[config.mk]
export PLATFORM = ihp-sg13g2
export DESIGN_NAME = led_pattern_gen_flat
export DESIGN_NICKNAME = d
export VERILOG_FILES = /design/src/rtl/led_pattern_gen_if.sv /design/src/rtl/led_pattern_gen.sv /design/src/flat_wrapper.sv
export SDC_FILE = /design/constraint.sdc
export NUM_CORES = 1
export LEC_CHECK = 0
export BUFFER_PORTS_ARGS = -buffer_cell sg13g2_buf_4
export CAP_MARGIN = 20
export CORE_UTILIZATION = 40
export CTS_CLUSTER_DIAMETER = 60
export DETAILED_ROUTE_END_ITERATION = 10
export SETUP_SLACK_MARGIN = 0.02
export SYNTH_ARGS = -nofsm -noshare
export SYNTH_HDL_FRONTEND = slang
export SYNTH_SLANG_ARGS = --single-unit
[constraint.sdc]
create_clock -name clk -period 2.55 [get_ports clk]
set_clock_uncertainty 0.15 [all_clocks]
set_input_delay 0.51 -clock clk [delete_from_list [all_inputs] [get_ports clk]]
set_output_delay 0.51 -clock clk [all_outputs]
set_load 0.01 [all_outputs]
[src/rtl/led_pattern_gen_if.sv]
// Configuration write port of the LED pattern generator: one-cycle write
// strobe plus the channel select and the fields latched into that channel.
interface led_pattern_gen_if #(
  parameter int CH_W    = 2,
  parameter int CNT_W   = 16,
  parameter int BURST_W = 4
);
  logic               cfg_we;
  logic [CH_W-1:0]    cfg_ch;
  logic [1:0]         cfg_mode;
  logic [CNT_W-1:0]   cfg_period;
  logic [CNT_W-1:0]   cfg_on;
  logic [BURST_W-1:0] cfg_burst;

  // Config source (control FSM, bus bridge, testbench)
  modport master (
    output cfg_we,
    output cfg_ch,
    output cfg_mode,
    output cfg_period,
    output cfg_on,
    output cfg_burst
  );

  // Pattern generator side
  modport slave (
    input cfg_we,
    input cfg_ch,
    input cfg_mode,
    input cfg_period,
    input cfg_on,
    input cfg_burst
  );
endinterface

[src/rtl/led_pattern_gen.sv]
// Multi-channel LED pattern generator. A shared prescaler produces a one-cycle
// time-base tick every D = CLK_FREQ/TICK_FREQ clocks; each channel runs
// independently in off / on / blink / burst mode from its own latched config.
// The LED outputs are registered, one cycle behind the channel state.
module led_pattern_gen #(
  parameter int CLK_FREQ  = 100_000_000,
  parameter int TICK_FREQ = 1000,
  parameter int N_CH      = 4,
  parameter int CNT_W     = 16,
  parameter int BURST_W   = 4,
  parameter int CH_W      = (N_CH > 1) ? $clog2(N_CH) : 1
) (
  input  logic              clk,
  input  logic              reset,
  led_pattern_gen_if.slave  cfg,
  output logic [N_CH-1:0]   led,
  output logic              tick
);

  typedef enum logic [1:0] {
    MODE_OFF   = 2'b00,
    MODE_ON    = 2'b01,
    MODE_BLINK = 2'b10,
    MODE_BURST = 2'b11
  } mode_e;

  localparam int                D       = CLK_FREQ / TICK_FREQ;
  localparam int                PSC_W   = (D > 1) ? $clog2(D) : 1;
  localparam logic [PSC_W-1:0]  PSC_MAX = PSC_W'(D - 1);
  // Channel count widened by one bit so that N_CH itself is representable
  localparam logic [CH_W:0]     N_CH_V  = (CH_W + 1)'(N_CH);

  // Output function of one channel, evaluated on its registered state.
  // Blink: P < 2 degenerates to a constant (T != 0); otherwise on while
  // ph < T, which naturally yields constant 1 for T >= P and 0 for T = 0.
  // Burst: blink gated by bc < B, so bc = B is the dark period.
  function automatic logic pattern_f(
    input mode_e              m,
    input logic [CNT_W-1:0]   p,
    input logic [CNT_W-1:0]   t,
    input logic [CNT_W-1:0]   ph,
    input logic [BURST_W-1:0] b,
    input logic [BURST_W:0]   bc
  );
    logic blink_v;
    logic res_v;
    if (p < CNT_W'(2)) begin
      blink_v = (t != {CNT_W{1'b0}});
    end else begin
      blink_v = (ph < t);
    end
    case (m)
      MODE_OFF:   res_v = 1'b0;
      MODE_ON:    res_v = 1'b1;
      MODE_BLINK: res_v = blink_v;
      MODE_BURST: res_v = blink_v && (bc < {1'b0, b});
      default:    res_v = 1'b0;
    endcase
    return res_v;
  endfunction

  // Prescaler and tick
  logic [PSC_W-1:0]   psc_r;
  logic [PSC_W-1:0]   psc_nxt_s;
  logic               tick_r;
  logic               tick_nxt_s;

  // Per-channel state
  mode_e              mode_r     [N_CH];
  mode_e              mode_nxt_s [N_CH];
  logic [CNT_W-1:0]   p_r        [N_CH];
  logic [CNT_W-1:0]   p_nxt_s    [N_CH];
  logic [CNT_W-1:0]   t_r        [N_CH];
  logic [CNT_W-1:0]   t_nxt_s    [N_CH];
  logic [BURST_W-1:0] b_r        [N_CH];
  logic [BURST_W-1:0] b_nxt_s    [N_CH];
  logic [CNT_W-1:0]   ph_r       [N_CH];
  logic [CNT_W-1:0]   ph_nxt_s   [N_CH];
  logic [BURST_W:0]   bc_r       [N_CH];
  logic [BURST_W:0]   bc_nxt_s   [N_CH];

  // Outputs
  logic [N_CH-1:0]    led_r;
  logic [N_CH-1:0]    led_nxt_s;

  // Write decode
  logic               ch_ok_s;
  logic [N_CH-1:0]    wr_hit_s;

  // Prescaler: count 0..D-1, tick goes high for the cycle after the wrap
  always_comb begin
    psc_nxt_s  = psc_r + PSC_W'(1);
    tick_nxt_s = 1'b0;
    if (psc_r == PSC_MAX) begin
      psc_nxt_s  = {PSC_W{1'b0}};
      tick_nxt_s = 1'b1;
    end else begin
      psc_nxt_s  = psc_r + PSC_W'(1);
      tick_nxt_s = 1'b0;
    end
  end

  // Write decode: out-of-range channel numbers address nothing
  always_comb begin
    wr_hit_s = {N_CH{1'b0}};
    ch_ok_s  = ({1'b0, cfg.cfg_ch} < N_CH_V);
    for (int i = 0; i < N_CH; i++) begin
      if (cfg.cfg_we && ch_ok_s && (cfg.cfg_ch == CH_W'(i))) begin
        wr_hit_s[i] = 1'b1;
      end else begin
        wr_hit_s[i] = 1'b0;
      end
    end
  end

  // Channel next state: a write beats a same-cycle tick on that channel only
  always_comb begin
    for (int i = 0; i < N_CH; i++) begin
      mode_nxt_s[i] = mode_r[i];
      p_nxt_s[i]    = p_r[i];
      t_nxt_s[i]    = t_r[i];
      b_nxt_s[i]    = b_r[i];
      ph_nxt_s[i]   = ph_r[i];
      bc_nxt_s[i]   = bc_r[i];

      if (wr_hit_s[i]) begin
        mode_nxt_s[i] = mode_e'(cfg.cfg_mode);
        p_nxt_s[i]    = cfg.cfg_period;
        t_nxt_s[i]    = cfg.cfg_on;
        b_nxt_s[i]    = cfg.cfg_burst;
        ph_nxt_s[i]   = {CNT_W{1'b0}};
        bc_nxt_s[i]   = {(BURST_W + 1){1'b0}};
      end else if ((mode_r[i] == MODE_OFF) || (mode_r[i] == MODE_ON)) begin
        ph_nxt_s[i]   = {CNT_W{1'b0}};
        bc_nxt_s[i]   = {(BURST_W + 1){1'b0}};
      end else if (tick_r) begin
        // P < 2 wraps on every tick; otherwise wrap at ph = P-1 (P-1 cannot
        // underflow on this branch)
        if ((p_r[i] < CNT_W'(2)) || (ph_r[i] >= (p_r[i] - CNT_W'(1)))) begin
          ph_nxt_s[i] = {CNT_W{1'b0}};
          if (mode_r[i] == MODE_BURST) begin
            if (bc_r[i] >= {1'b0, b_r[i]}) begin
              bc_nxt_s[i] = {(BURST_W + 1){1'b0}};
            end else begin
              bc_nxt_s[i] = bc_r[i] + (BURST_W + 1)'(1);
            end
          end else begin
            bc_nxt_s[i] = {(BURST_W + 1){1'b0}};
          end
        end else begin
          ph_nxt_s[i] = ph_r[i] + CNT_W'(1);
          bc_nxt_s[i] = bc_r[i];
        end
      end else begin
        ph_nxt_s[i]   = ph_r[i];
        bc_nxt_s[i]   = bc_r[i];
      end
    end
  end

  // LED drive computed from the registered channel state (one cycle latency)
  always_comb begin
    led_nxt_s = {N_CH{1'b0}};
    for (int i = 0; i < N_CH; i++) begin
      led_nxt_s[i] = pattern_f(mode_r[i], p_r[i], t_r[i], ph_r[i], b_r[i], bc_r[i]);
    end
  end

  // State registers with synchronous reset clearing every channel
  always_ff @(posedge clk) begin
    if (reset) begin
      psc_r  <= {PSC_W{1'b0}};
      tick_r <= 1'b0;
      led_r  <= {N_CH{1'b0}};
      for (int i = 0; i < N_CH; i++) begin
        mode_r[i] <= MODE_OFF;
        p_r[i]    <= {CNT_W{1'b0}};
        t_r[i]    <= {CNT_W{1'b0}};
        b_r[i]    <= {BURST_W{1'b0}};
        ph_r[i]   <= {CNT_W{1'b0}};
        bc_r[i]   <= {(BURST_W + 1){1'b0}};
      end
    end else begin
      psc_r  <= psc_nxt_s;
      tick_r <= tick_nxt_s;
      led_r  <= led_nxt_s;
      for (int i = 0; i < N_CH; i++) begin
        mode_r[i] <= mode_nxt_s[i];
        p_r[i]    <= p_nxt_s[i];
        t_r[i]    <= t_nxt_s[i];
        b_r[i]    <= b_nxt_s[i];
        ph_r[i]   <= ph_nxt_s[i];
        bc_r[i]   <= bc_nxt_s[i];
      end
    end
  end

  assign led  = led_r;
  assign tick = tick_r;

endmodule

[src/flat_wrapper.sv]
// flat-port wrapper written by rule: the top's interface ports become plain ports
module led_pattern_gen_flat 
#(
  parameter int CLK_FREQ  = 100_000_000,
  parameter int TICK_FREQ = 1000,
  parameter int N_CH      = 4,
  parameter int CNT_W     = 16,
  parameter int BURST_W   = 4,
  parameter int CH_W      = (N_CH > 1) ? $clog2(N_CH) : 1
)
  (clk, reset, led, tick, cfg_cfg_we, cfg_cfg_ch, cfg_cfg_mode, cfg_cfg_period, cfg_cfg_on, cfg_cfg_burst);
  led_pattern_gen_if #(.CH_W(CH_W), .CNT_W(CNT_W), .BURST_W(BURST_W)) cfg_i ();
  input  logic clk;
  input  logic reset;
  output logic [N_CH-1:0] led;
  output logic tick;
  input wire logic [$bits(cfg_i.cfg_we)-1:0] cfg_cfg_we;
  input wire logic [$bits(cfg_i.cfg_ch)-1:0] cfg_cfg_ch;
  input wire logic [$bits(cfg_i.cfg_mode)-1:0] cfg_cfg_mode;
  input wire logic [$bits(cfg_i.cfg_period)-1:0] cfg_cfg_period;
  input wire logic [$bits(cfg_i.cfg_on)-1:0] cfg_cfg_on;
  input wire logic [$bits(cfg_i.cfg_burst)-1:0] cfg_cfg_burst;
  assign cfg_i.cfg_we = cfg_cfg_we;
  assign cfg_i.cfg_ch = cfg_cfg_ch;
  assign cfg_i.cfg_mode = cfg_cfg_mode;
  assign cfg_i.cfg_period = cfg_cfg_period;
  assign cfg_i.cfg_on = cfg_cfg_on;
  assign cfg_i.cfg_burst = cfg_cfg_burst;
  led_pattern_gen #(.CLK_FREQ(CLK_FREQ), .TICK_FREQ(TICK_FREQ), .N_CH(N_CH), .CNT_W(CNT_W), .BURST_W(BURST_W), .CH_W(CH_W)) u_core (.clk(clk), .reset(reset), .cfg(cfg_i), .led(led), .tick(tick));
endmodule
Word level (Yosys, flattened, before mapping)
Memories as Yosys holds them, arrays and structs flattened.
Index checks and enable logic that the tools add are counted.
{ "word_totals": {"reg_bits": 22, "ramBits": 236, "out_inout_bits": 5, "n_memories": 6} }
{ "mem_list": {"columns": ["memory", "depth", "width", "read_ports", "rd_clocked_by_memory_dff", "write_ports", "line_no", "rtl"], "rows": [
  ["u_core.p_r", 4, 16, 4, 0, 4, "led_pattern_gen.sv:71", "logic [CNT_W-1:0] p_r [N_CH];"],
  ["u_core.ph_r", 4, 16, 4, 0, 4, "led_pattern_gen.sv:77", "logic [CNT_W-1:0] ph_r [N_CH];"],
  ["u_core.t_r", 4, 16, 4, 0, 4, "led_pattern_gen.sv:73", "logic [CNT_W-1:0] t_r [N_CH];"],
  ["u_core.bc_r", 4, 5, 4, 0, 4, "led_pattern_gen.sv:79", "logic [BURST_W:0] bc_r [N_CH];"],
  ["u_core.b_r", 4, 4, 4, 0, 4, "led_pattern_gen.sv:75", "logic [BURST_W-1:0] b_r [N_CH];"],
  ["u_core.mode_r", 4, 2, 4, 0, 4, "led_pattern_gen.sv:69", "mode_e mode_r [N_CH];"]
]} }
{ "op_classes": {"n_addsub": 13, "order_cmp": 20, "n_eq_ne": 16, "mux": 96, "n_bitwise": 24, "reduce_logical": 26} }
{ "ops": {"columns": ["cell", "n"], "rows": [
  ["16-bit 2-to-1 mux", 36],
  ["5-bit 2-to-1 mux", 28],
  ["16-bit by 1-bit adder with 16-bit output, second input constant", 4],
  ["16-bit greater-or-equal comparator", 4],
  ["16-bit < comparator", 4],
  ["16-bit by 2-bit < comparator with 1-bit output, second input constant", 4],
  ["16-bit nonzero test", 4],
  ["16-bit by 1-bit subtractor with 16-bit output, second input constant", 4],
  ["4-bit 2-to-1 mux", 8],
  ["1-bit OR", 24],
  ["5-bit by 1-bit adder with 5-bit output, second input constant", 4],
  ["2-bit == test, second input constant", 10],
  ["5-bit by 4-bit greater-or-equal comparator with 1-bit output", 4],
  ["5-bit by 4-bit < comparator with 1-bit output", 4],
  ["17-bit by 1-bit adder with 17-bit output, second input constant", 1],
  ["17-bit == test, second input constant", 1],
  ["2-bit 2-to-1 mux", 8],
  ["1-bit case mux with 4 select lines", 4],
  ["1-bit 2-to-1 mux", 12],
  ["2-bit by 1-bit == test with 1-bit output, second input constant", 5],
  ["2-bit logical NOT", 5],
  ["1-bit logical AND", 8],
  ["1-bit logical OR", 8],
  ["2-bit OR reduction", 1]
]} }

Longest topological paths before layout
Gate-level depths: netlist of the first run.
An unclocked memory read counts as a cell.
{ "logic_depth": {"ltp_word": 9, "ltp_mapped": 17, "depth_no_buf": 10} }

Worst setup path before layout of the first run
Ideal clock, no wire load.
{ "synth_path": {"path_type": "register to register", "from": "memory u_core.p_r[0][5]", "to": "memory u_core.bc_r[0][3] in the netlist's numbering", "setup_time_ns": 0.139, "arrival_ns": 1.836, "required_time_ns": 2.261, "slack_ns": 0.425, "stages_incl_launch_ff": 15, "path_buffers": 4, "period_less_slack_ns": 2.125, "cell_sequence": "dfrbpq_1 > buf_2 > or4_1 > buf_1 > or4_1 > buf_2 > nor4_1 > or3_1 > and4_1 > and3_1 > a22oi_1 > buf_2 > nand2_1 > nand4_1 > a221oi_1"} }
{ "synth_rtl": {"columns": ["element", "line_no"], "rows": [
  ["from (decl)", "led_pattern_gen.sv:71"],
  ["to (decl)", "led_pattern_gen.sv:79"]
]} }

==> results by stage, run 1 <==
Outcome:
- The flow ran to the end, and the final reports show no timing, DRC or antenna violations.

Clock tree:
- TritonCTS built the clock tree.
- At the later pin of the worst-skew pair, clock insertion delay measures 320 ps.
- CTS saw about 250 sinks.
- The clock edge transition at the registers on the reported setup and hold paths is roughly 30 ps.
- The root cell of the clock tree is buf_8.
- In this run, CTS created clock tree buffers numbering 47.
- In this run the deepest clock path goes through 3 buffers.
- In this run, post-CTS hold repair placed 0 buffers.
- The H-tree generated during clock tree synthesis spans 3 levels.

Logic synthesis:
- The count of unique library cells instantiated by Yosys is 36.
- The warning count from the yosys run is 1.
- The multiplexer fraction of the synthesized cell area is 0.613%.
- Summing the areas of all and, or, nand and nor instances in the mapped netlist gives roughly 29% of the synthesized area.
- The count of state elements after synthesis is ~250.
- Averaged over all synthesized cells, the footprint is roughly 14 sq um.
- The xor and xnor area share after synthesis is about 5.0%.
- The synthesized netlist occupies a cell area of ~0.03 sq mm.
- Yosys instantiated no cell more often than nand2_1.
- In the synthesized netlist, the number of instances is ~2,100.
- The flip-flop cell with the highest count after synthesis is dfrbpq_1.
- The share of Yosys cell area claimed by the top area cell type is 42.0%.
- Summing the areas of all compound-gate instances in the mapped netlist gives about 14% of the synthesized area.
- The register area share after synthesis is between 40% and 50%.
- Ranked by total cell area, the synthesized netlist is headed by dfrbpq_1, nand2_1, a21oi_1.
- Summed over all instances, the cell type with the most area after synthesis is dfrbpq_1.
- Counting instances in the post-synthesis netlist gives the leading cell types as nand2_1, dfrbpq_1, a21oi_1.
- After synthesis, the largest family of logic cells by area is simple AND/OR/NAND/NOR gates.

Cells and area:
- The number of antenna diodes in the final layout is 0.
- In the final layout, flip-flops and latches occupy around 0.012 sq mm.
- At the end of the flow, the number of nets in the layout was around 2,400.
- The layout has approximately 4,400 filler cells.
- The fraction of layout instances using a drive strength above 1 is between 6 and 7%.
- The post-layout instance count excluding filler cells is about 2,400.
- In the final layout, the multi-input gates occupy ~0.014 sq mm.
- The area growth from synthesis to layout is 11.9%.

STA:
- The count of endpoints failing setup in the final report is 0.
- Setup repair after global routing left no endpoint under its margin.
- After layout, the worst path uses 94.4% of the clock period.
- The final critical path time including I/O delays and setup is about 2400 ps.
- The count of endpoints failing hold in the final timing report is 0.
- For the final routed database, the setup TNS stands at 0 ps.
- Headroom to the max-slew limit came out at between 80% and 90%.
- The number of max-fanout violations in the final report is 0.
- The maximum clock frequency is ~420 MHz.
- The slack of the critical path is 142 ps.
- The final number of max-transition violations was 0.
- For the pin with the worst max-slew slack, the measured transition is between 300 and 400 ps.

Drt:
- Dividing the detail-routed wire length by the instance count gives 26.6 um.
- In this run the remaining antenna-violating nets after routing total 0.
- The first-pass detailed-route iteration total is 7.
- For this block, wires on Metal2 add up to ~33,000 um.
- The count of unresolved DRC violations after routing is 0.
- Detailed routing placed a total of about 2700 um of wire on Metal4.
- The total via count after detailed routing is approximately 14,000.
- The detailed router's first-iteration violation count is 969.
- Summed over all layers, the routed wires come to 62,700 um.
- The sum of Metal3 wire segment lengths after detailed routing is 26,800 um.
- Using the TritonRoute via totals, the vias-per-cell ratio works out to between 6 and 7.

Setup path:
- The critical path launch point type is a register.
- Traced cell by cell, the critical path runs through nor4_2 -> nand3b_1 -> nand2b_1 -> a221oi_1 -> nand3_1 -> nor3_1 -> nor3_2 -> o21ai_1 -> nand2_2 -> buf_2 -> nor3_2.
- The setup path with the least slack is of type register to register.
- The highest net fanout along the worst path is 8.
- The data arrival time of the critical path is between 2000 and 2500 ps.
- The worst register-to-register path has a setup slack of roughly 140 ps.
- The delay contributed by the slowest stage of the critical path is 290 ps.
- The required time at the worst-slack endpoint is 2590 ps.
- The most frequent cell on the critical path is nor3_2.
- The worst setup path is captured at a register.
- The standard cell with the maximum stage delay on the critical path is nor4_2.

Global route:
- The aggregate global routing overflow is 0.
- The number of antenna violations at the first check in global routing was 0.
- The pin count of the biggest net entering global routing is 9.
- The number of global-route vias before repair is ~14,000.
- The first global-routing pass estimated between 90,000 and 100,000 um of wire.
- For this run, the total global-route usage over all layers was measured as 8.57%.

Power:
- Dividing total power by cell area gives a power density of 318 mW/mm^2.
- The leakage power is around 2600 nW.
- The post-route total power is ~11 mW.
- The peak supply drop is 7.04 mV.

Floorplanning:
- The overall die area is approximately 0.094 sq mm.
- The initial utilization of the core area, before any placement, comes to a little over 40%.
- The floorplan step set the die height to just over 300 um.
- The floorplan step set the die width to about 300 um.
- The tap cell count is 0.
- The area of the core is between 0.07 and 0.08 sq mm.
- The count of boundary I/O pins is 48.
- The site row count is 71.

Placed design:
- Before CTS, the worst setup slack after placement is about 100 ps.
- Routability-driven placement finished with a final weighted congestion of about 0.49.
- Including well taps, the total number of placed cells is between 2,000 and 2,500.
- Summed over all nets, the half-perimeter wirelength after detailed placement is between 40,000 and 50,000 um.
- Buffers placed on the I/O ports in this run total 47.

Min path:
- The path type of the worst min-delay path is register to register.

Flow run:
- The max-capacitance violation count is 0.
power by group:
| part | total, mW | switching [mW] | internal (mW) |
|---|---|---|---|
| Sequential | 5.57 | 0.0651 | 5.50 |
| Clock | 4.22 | 1.36 | 2.86 |
| Combinational | 0.747 | 0.460 | 0.287 |
| Total | 10.5 | 1.89 | 8.65 |
cell families after synthesis:
| kind of cell | after synthesis |
|---|---|
| xor gates and xnor gates | 101 |
| DFF | 254 |
| AOI/OAI and AO/OA | 404 |
| buffers and inverters | 371 |
| and+or+nand+nor | 977 |
| muxes | 10 |
| other | 1 |
state kept, by name, indices dropped and copies added (netlist names):
name	flops
u_core.psc_r	17
u_core.b_r	16
u_core.p_r	64
u_core.bc_r	16
u_core.tick	1
u_core.mode_r	8
u_core.ph_r	64
u_core.t_r	64
u_core.led	4
routing by layer:
layer	vias to the layer above	track usage (%)	share of wire [%]
Metal1	7429	-	-
Metal2	6546	21.5	53
Metal3	425	13.4	43
Metal4	4	0.171	4.3
Metal5	-	0	0.019
path summary, 6_finish.rpt:
| path | from | endpoint | cells past startpoint |
|---|---|---|---|
| worst min-delay path | u_core.b_r[0][4] | u_core.b_r[0][4] | 2 |
| worst min register to register | u_core.b_r[0][4] | u_core.b_r[0][4] | 2 |
| worst max register to register | u_core.p_r[0][23] | u_core.ph_r[1][2] | 11 |
| worst max-delay path | u_core.p_r[0][23] | u_core.ph_r[1][2] | 11 |
placed cells by master (no fill, tap or decap):
| cell | Yosys | routed |
|---|---|---|
| nor3_2 | 8 | 8 |
| xor2_1 | 32 | 32 |
| dfrbpq_1 | 254 | 254 |
| buf_4 | 15 | 49 |
| and2_1 | 29 | 29 |
| a221oi_1 | 38 | 38 |
| and4_1 | 16 | 16 |
| a22oi_1 | 37 | 37 |
| or2_2 | 1 | 1 |
| inv_1 | 111 | 115 |
| a21o_1 | 22 | 22 |
| nor2_1 | 141 | 140 |
| nand2_1 | 388 | 388 |
| buf_16 | 4 | 44 |
| nand2_2 | 2 | 2 |
| inv_4 | 0 | 3 |
| nand2b_2 | 0 | 1 |
| nand3_1 | 54 | 54 |
| a21oi_1 | 210 | 210 |
| or4_1 | 9 | 9 |
| nor2_2 | 10 | 11 |
| inv_2 | 0 | 2 |
| or3_1 | 8 | 8 |
| nor4_2 | 5 | 7 |
| nor3_1 | 44 | 44 |
| buf_1 | 188 | 124 |
| or2_1 | 17 | 17 |
| nor2b_1 | 50 | 50 |
| nand2b_1 | 72 | 71 |
| nor4_1 | 42 | 40 |
| tiehi | 1 | 254 |
| nand3b_1 | 18 | 18 |
| xnor2_1 | 69 | 69 |
| nand4_1 | 48 | 48 |
| mux2_1 | 10 | 10 |
| o21ai_1 | 97 | 97 |
| buf_2 | 43 | 8 |
| buf_8 | 10 | 12 |
| and3_1 | 15 | 15 |
critical path: cells and delay by family (launching register included):
kind | cells | cell delay (ps)
AOI/OAI and AO/OA | 2 | 440
buffers and inverters | 1 | 180
DFF | 1 | 230
and+or+nand+nor | 8 | 1280
what timing repair did:
item                       in CTS  in global routing
setup buffers                   0                 11
gates resized for setup         0                  5
setup endpoints to repair       0                 36
metrics by stage:
stage               utilization [%]  hold WS [ps]  instance area (sq um)
CTS                            45.3           159                  33000
global placement               42.0           148                  30600
global route                   45.4           176                  33100
finish                         45.4           153                  33100
detailed placement             42.0           152                  30600
floorplan                         -           128                  31400
area by class of cell:
type	instances	share of cell area (%)
multi-input combinational	1492	42.9
sequential	254	37.6
clock buffer	56	6.88
tie	254	5.57
timing repair buffer	181	5.08
inverter	111	1.82
clock inverter	9	0.208
Note: power is estimated with default switching activity, not from simulation.
==> inputs of run 2 (changes only) <==
--- a/config.mk
+++ b/config.mk
@@ -7,10 +7,12 @@
 export LEC_CHECK = 0
 export BUFFER_PORTS_ARGS = -buffer_cell sg13g2_buf_4
 export CAP_MARGIN = 20
-export CORE_UTILIZATION = 40
+export CORE_UTILIZATION = 63
 export CTS_CLUSTER_DIAMETER = 60
 export DETAILED_ROUTE_END_ITERATION = 10
+export PLACE_DENSITY = 0.83
 export SETUP_SLACK_MARGIN = 0.02
+export SKIP_CTS_REPAIR_TIMING = 1
 export SYNTH_ARGS = -nofsm -noshare
 export SYNTH_HDL_FRONTEND = slang
 export SYNTH_SLANG_ARGS = --single-unit
==> results by stage, run 2 (synthesis results as in run 1) <==
Drt:
- The total via count after detailed routing is approximately 15,000.
- The via-per-instance ratio is 6.27.
- The detail route stage leaves a number of antenna-violating nets equal to 0.
- The total length of routed Metal4 wires is 4190 um.
- The detailed router finished its first iteration with roughly 1,300 violations.
- After detailed routing, the number of remaining DRC violations is 0.
- The routed length on Metal2 is a little over 30,000 um.
- The sum of Metal3 wire segment lengths after detailed routing is ~25,000 um.
- The highest metal layer with signal wires is Metal5.
- The total wire length is around 60,000 um.
- Before antenna repair, the detailed router went through 5 iterations.
- The per-cell routed wire length is ~25 um.

Global route:
- Global routing consumed, over all layers together, around 12% of the routing resources.
- The first global-routing pass estimated around 93,000 um of wire.
- The number of antenna violations at the first check in global routing is 0.
- After global routing the overflow that remains totals 0.
- Entering global routing, the biggest net connects 9 pins.
- The number of global-route vias before repair is ~14,000.

Setup path:
- The capturing element type of the critical path is a register.
- Setup slack on the worst reg-to-reg path comes out at approximately 140 ps.
- STA puts the critical path data required time at around 2600 ps.
- The highest net fanout along the worst path is 7.
- The critical path's top delay family is simple AND/OR/NAND/NOR gates.
- The cell that appears most often on the critical path is buf_2.
- Counting cells, the worst reg-to-reg path comes to 13.
- The data arrival time of the critical path is around 2400 ps.
- The capture instance of the worst register-to-register path is u_core.bc_r[1][0].
- STA classifies the critical path startpoint as a register.
- The delay contributed by the slowest stage of the critical path is 250 ps.
- The reg-to-reg startpoint is u_core.p_r[0][24].
- The kind of critical path is register to register.
- The number of buffers and inverters on the critical path is 3.
- Traced cell by cell, the critical path runs through nor4_2 -> buf_2 -> nand3b_1 -> nand2b_1 -> a221oi_1 -> nand4_1 -> a22oi_1 -> nor3_2 -> o21ai_1 -> buf_2 -> buf_1 -> mux2_1 -> nor2_2.
- The standard cell with the maximum stage delay on the critical path is a221oi_1.

Clock tree:
- The number of H-tree branching levels is 3.
- For the worst-skew pair, the clock arrives at the later sink with an insertion delay of around 310 ps.
- The clock tree from TritonCTS is done.
- In this run the deepest clock path goes through 3 buffers.
- Clock tree synthesis found a total of about 250 sinks.
- The clock edge transition at the registers on the reported setup and hold paths is 30 ps.
- The root cell of the clock tree is buf_8.
- The number of CTS-inserted buffers is between 40 and 50.

STA:
- The measured slew at the worst slew-check pin is around 480 ps.
- The final number of max-transition violations is 0.
- Once routing completed, OpenROAD measured the worst setup slack at 140 ps.
- Setup repair after global routing left no endpoint under its margin.
- Hold is met by around 150 ps.
- In the final timing run, aggregate negative setup slack is 0 ps.
- The normalized max-slew margin is between 80% and 90%.
- The final clock period utilization by the worst path is a little over nine tenths.
- The maximum clock frequency is slightly above 400 MHz.
- Setup violations remaining at the end of the flow were counted as 0.
- The count of endpoints failing hold in the final timing report is 0.
- The number of max-fanout violations in the final report is 0.
- Counting I/O delays and the setup requirement, the final critical path takes ~2400 ps.

Cells and area:
- The final core utilization is between 70% and 80%.
- The finished layout holds 2,344 standard cells, fillers aside.
- After the last flow step, the layout net total stands at roughly 2,400.
- Leaving out fill and tap cells, the most frequent cells in the layout are nand2_1, dfrbpq_1, tiehi.
- The most common cell after layout, fill and taps aside is nand2_1.
- The layout has 2,136 filler cells.
- In the final layout, the registers with the most flip-flops are u_core.p_r (64), u_core.ph_r (64), u_core.t_r (64).
- The total inserted antenna cells is 0.
- The area growth from synthesis to layout is 10.9%.
- The fraction of layout instances using a drive strength above 1 is under 10%.

Floorplanning:
- From left edge to right edge, the die measures 252 um.
- Across the placement rows, the number of tap cells is 0.
- The count of boundary I/O pins is between 40 and 50.
- In this run the standard cell core region covers about 0.046 sq mm.
- The die span in y is around 250 um.
- The effective utilization at floorplan is 64.6%.
- The die covers 0.0634 sq mm.
- The site row count is between 50 and 60.

Outcome:
- The run finished with clean final reports.

Min path:
- Along the worst hold path, the cell count comes to 2.
- The worst min-delay path startpoint is u_core.b_r[0][0].
- The tightest min-delay check is of the register to register type.
- The path with the worst hold slack has its endpoint at u_core.b_r[0][0].

Power:
- The internal portion of total power is about 8.4 mW.
- Net switching is 17.7% of the power.
- The peak supply drop is 8.36 mV.
- The ratio of total power to cell area is 310 mW/mm^2.
- The clock network burns 38.1% of the power.
- The part of the total power dissipated in sequential elements is 54.6%.
- In this run, the combinational gates consume 7.3% of the power.
- The switching power summed over all nets is ~1.8 mW.
- For this design the static power due to leakage is between 900 and 1000 nW.

Placed design:
- The total instance count after detailed placement is 2,274.
- Port buffering added between 40 and 50 buffers.
- The weighted congestion reported at the end of routability-driven placement is 0.505.
- The HPWL after detailed placement is roughly 46,000 um.
- The worst slack at placement is between 60 and 70 ps.

Flow run:
- The max-capacitance violation count is 0.
run 2: cell count changes in the layout (fill, tap and decap cells not counted), sizes merged:
cell / change
buf: -14
inv: +1
run 2: final cells by class:
class | count | area, sq um | share of cell area [%]
Clock buffer | 51 | 2070 | 6.32
Timing Repair Buffer | 172 | 1600 | 4.87
Sequential cell | 254 | 12400 | 37.9
Inverter | 111 | 604 | 1.84
Multi-Input combinational cell | 1492 | 14200 | 43.2
Tie cell | 254 | 1840 | 5.61
Clock inverter | 10 | 72.6 | 0.221
run 2: stage by stage:
step                power [mW]  cell area [sq um]
floorplan                 6.13              31400
global placement          6.29              30600
detailed placement        6.31              30600
CTS                       10.2              32700
global route              10.4              32800
finish                    10.2              32800
run 2: how the worst max path moves through the flow:
stage | slack, ps | start | depth (start not counted) | endpoint
6_report | 140 | u_core.p_r[0][24] | 13 | u_core.bc_r[1][0]
5_1_grt | 20 | u_core.p_r[0][24] | 13 | u_core.bc_r[1][0]
4_1_cts | 40 | u_core.p_r[0][24] | 11 | u_core.bc_r[1][0]
3_5_place_dp | 60 | u_core.p_r[0][23] | 11 | u_core.bc_r[1][0]
3_3_place_gp | 180 | u_core.p_r[0][23] | 11 | u_core.bc_r[1][0]
2_1_floorplan | 420 | u_core.p_r[0][5] | 14 | u_core.bc_r[0][3]
run 2: layer usage:
layer   vias up  global-route usage (%)
Metal4        7                   0.301
Metal3      660                    18.4
Metal2     6621                    32.3
Metal1     7410                       -
Metal5        -                       0
run 2: power groups by stage:
stage	sequential (mW)	combinational [mW]	clock, mW
floorplan	5.57	0.568	0
global placement	5.60	0.687	0
detailed placement	5.61	0.706	0
CTS	5.56	0.711	3.89
global route	5.57	0.818	4.04
finish	5.56	0.744	3.88
run 2: worst reg2reg max path, stage delays in order (launching register included):
cell and delay [ps]:
dfrbpq_1 240, nor4_2 160, buf_2 140, nand3b_1 200
nand2b_1 210, a221oi_1 250, nand4_1 150, a22oi_1 130
nor3_2 80, o21ai_1 90, buf_2 130, buf_1 120
mux2_1 180, nor2_2 40
==> inputs of run 3 (changes only) <==
--- a/config.mk
+++ b/config.mk
@@ -7,10 +7,11 @@
 export LEC_CHECK = 0
 export BUFFER_PORTS_ARGS = -buffer_cell sg13g2_buf_4
 export CAP_MARGIN = 20
-export CORE_UTILIZATION = 63
+export CORE_UTILIZATION = 57
 export CTS_CLUSTER_DIAMETER = 60
 export DETAILED_ROUTE_END_ITERATION = 10
-export PLACE_DENSITY = 0.83
+export GPL_TIMING_DRIVEN = 0
+export PLACE_DENSITY_LB_ADDON = 0.15
 export SETUP_SLACK_MARGIN = 0.02
 export SKIP_CTS_REPAIR_TIMING = 1
 export SYNTH_ARGS = -nofsm -noshare
==> constraint.sdc (replaced) <==
create_clock -name clk -period 2.2 [get_ports clk]
set_clock_uncertainty 0.15 [all_clocks]
set_input_delay 0.44 -clock clk [delete_from_list [all_inputs] [get_ports clk]]
set_output_delay 0.44 -clock clk [all_outputs]
set_load 0.01 [all_outputs]
==> results by stage, run 3 (synthesis results as in run 1) <==
Outcome:
- The run finished, with violations left.
- The checks that failed: negative setup slack.

Cells and area:
- The library cells used most frequently in the layout, excluding fill and tap cells, are nand2_1, buf_1, tiehi.
- The largest registers in the layout are u_core.p_r (64), u_core.ph_r (64), u_core.t_r (64).
- The total inserted antenna cells is 0.
- From synthesis to final layout, the design area changed by 24.1%.
- The most common cell after layout, fill and taps aside is nand2_1.
- The final core utilization is slightly above 70%.
- The count of nets after finishing is between 2,000 and 3,000.
- The post-route netlist has between 10 and 15% of its cells at a drive strength greater than 1.
- The final design area excluding fillers is roughly 0.037 sq mm.

Global route:
- The number of antenna violations at the first check in global routing is 0.
- The overall global routing resource usage is between 10 and 15%.
- After global routing the overflow that remains totals 0.
- The number of global-route vias before repair is around 15,000.
- The first global-routing pass estimated 102,000 um of wire.
- Entering global routing, the biggest net connects 9 pins.

Power:
- The ratio of total power to cell area is 334 mW/mm^2.
- Summed over all cells, the static leakage comes to about 1100 nW.
- The post-route total power is about 12 mW.
- The peak supply drop is roughly 12 mV.

Setup path:
- The depth of the worst register-to-register path is 17.
- The critical path's top delay family is buffers and inverters.
- The required time at the worst-slack endpoint is 2240 ps.
- Along the worst path, the maximum fanout reaches 8.
- The critical path crosses 17 cells after its start point.
- The kind of critical path is register to register.
- STA classifies the critical path startpoint as a register.
- For this run, the slowest stage of the critical path takes about 180 ps.
- Traced cell by cell, the critical path runs through buf_8 -> buf_16 -> nor4_2 -> buf_2 -> nand4_1 -> xor2_1 -> a22oi_1 -> buf_1 -> and4_1 -> a22oi_1 -> a22oi_1 -> buf_2 -> nand2_2 -> buf_8 -> buf_16 -> buf_16 -> nor2_2.
- The worst setup path is captured at a register.
- Among all stages on the critical path, the largest delay is contributed by dfrbpq_2.
- For the worst setup path, the data arrival time is ~2400 ps.
- The number of buffers and inverters on the critical path is 8.

STA:
- Setup repair after global routing could not meet its margin everywhere.
- Based on the critical path, the design can be clocked at up to 417 MHz.
- Headroom to the max-slew limit came out at ~86%.
- In the finished design, the share of the clock period the worst path needs comes to 109%.
- The final number of max-transition violations is 0.
- Once routing completed, OpenROAD measured the worst setup slack at -199 ps.
- The worst path in the final design needs a cycle of 2400 ps, including I/O delays and setup.
- The count of endpoints failing hold in the final timing report is 0.
- The number of max-fanout violations in the final report is 0.
- For the pin with the worst max-slew slack, the measured transition is between 300 and 400 ps.
- Setup violations remaining at the end of the flow were counted as 70.

Floorplanning:
- The die covers around 0.069 sq mm.
- The floorplan step set the die width to approximately 260 um.
- The tap cell count is 0.
- In this run the core area contains 59 standard-cell rows.
- The die span in y is ~260 um.
- After floorplanning, the core was sized to cover 0.0507 sq mm.
- 48 I/O pins were placed.
- The effective utilization at floorplan is between 50% and 60%.

Clock tree:
- The number of buffers on the longest clock path is 3.
- The root cell of the clock tree is buf_8.
- The clock sink total is approximately 250.
- The clock reaches the later pin of the worst-skew pair after just over 300 ps.
- TritonCTS built the clock tree.
- CTS built an H-tree with a depth of 3.
- The number of CTS-inserted buffers is 45.
- The clock edge transition at the registers on the reported setup and hold paths is 30 ps.

Drt:
- Detailed routing placed a total of 4710 um of wire on Metal4.
- The count of unresolved DRC violations after routing is 0.
- The final layout contains routed wiring with a total length of around 70,000 um.
- The sum of Metal3 wire segment lengths after detailed routing is between 20,000 and 30,000 um.
- The via-per-instance ratio is roughly 6.0.
- The first-pass detailed-route iteration total is 5.
- After detailed routing, the wire length on Metal2 is between 30,000 and 40,000 um.
- In this run, the number of DRC markers left after iteration 0 of detailed routing was between 1,000 and 1,500.
- The total via count after detailed routing is between 15,000 and 20,000.
- The count of nets left with antenna violations after detail routing is 0.
- The per-cell routed wire length is around 26 um.

Min path:
- The count of cells along the worst hold path is 2.
- The worst hold path belongs to the class register to register.

Placed design:
- Port buffering added 45 buffers.
- Before CTS, the worst setup slack after placement is -607 ps.
- Routability-driven placement finished with a final weighted congestion of 0.485.
- The area of placed instances is 0.0327 sq mm.
- The HPWL after detailed placement is between 50,000 and 60,000 um.

Flow run:
- Across the run, the number of max-cap violations was 0.
## run 3: changes by cell type in the layout (fill, tap and decap cells not counted), moves of 14 or more
cell / before / now
buf_4: 47 / 61
buf_16: 40 / 57
buf_8: 11 / 42
dfrbpq_2: 0 / 14
nor2_1: 141 / 88
buf_1: 119 / 328
dfrbpq_1: 254 / 240
nor2_2: 10 / 63
buf_2: 6 / 44
## run 3: stage by stage
stage          TNS, ps  hold slack [ps]  instances
2_1_floorplan        0              128       2371
3_3_place_gp     -5490              143       2416
3_5_place_dp    -31640              146       2495
4_1_cts         -29840              153       2556
5_1_grt         -16580              153       2650
6_report         -7730              150       2650
## run 3: worst paths after layout
path,start,to,slack (ps)
worst max-delay path,u_core.p_r[0][34],u_core.ph_r[2][12],-200
worst min register to register,u_core.b_r[0][8],u_core.b_r[0][8],150
worst min-delay path,u_core.b_r[0][8],u_core.b_r[0][8],150
worst max register to register,u_core.p_r[0][34],u_core.ph_r[2][12],-200
## run 3: layout make-up
cell class                      count  area, sq um
Sequential cell                   254        12500
Fill cell                        2363        14000
Clock inverter                      7         49.0
Clock buffer                       54         2210
Tie cell                          254         1840
Timing Repair Buffer              239         2760
Buffer                            239         2270
Multi-Input combinational cell   1492        14500
Inverter                          111          604
## run 3: metal layers
metal   part of all wire [%]  global-route usage [%]  vias up
Metal1                     -                       -     8018
Metal2                    50                    31.2     7218
Metal3                    43                    19.8      682
Metal5                 0.086                       0        -
Metal4                   6.8                   0.548       13
## run 3: report_power, final
part / switching [mW] / internal [mW] / total (mW)
Sequential: 0.0502 / 6.38 / 6.43
Clock: 1.53 / 3.21 / 4.74
Combinational: 0.635 / 0.457 / 1.09
Total: 2.22 / 10.0 / 12.3
## run 3: tightest hold or removal path, cell delays in order, from the launching register on
cell	delay (ps)
dfrbpq_1	170
nand2_1	30
a21oi_1	50
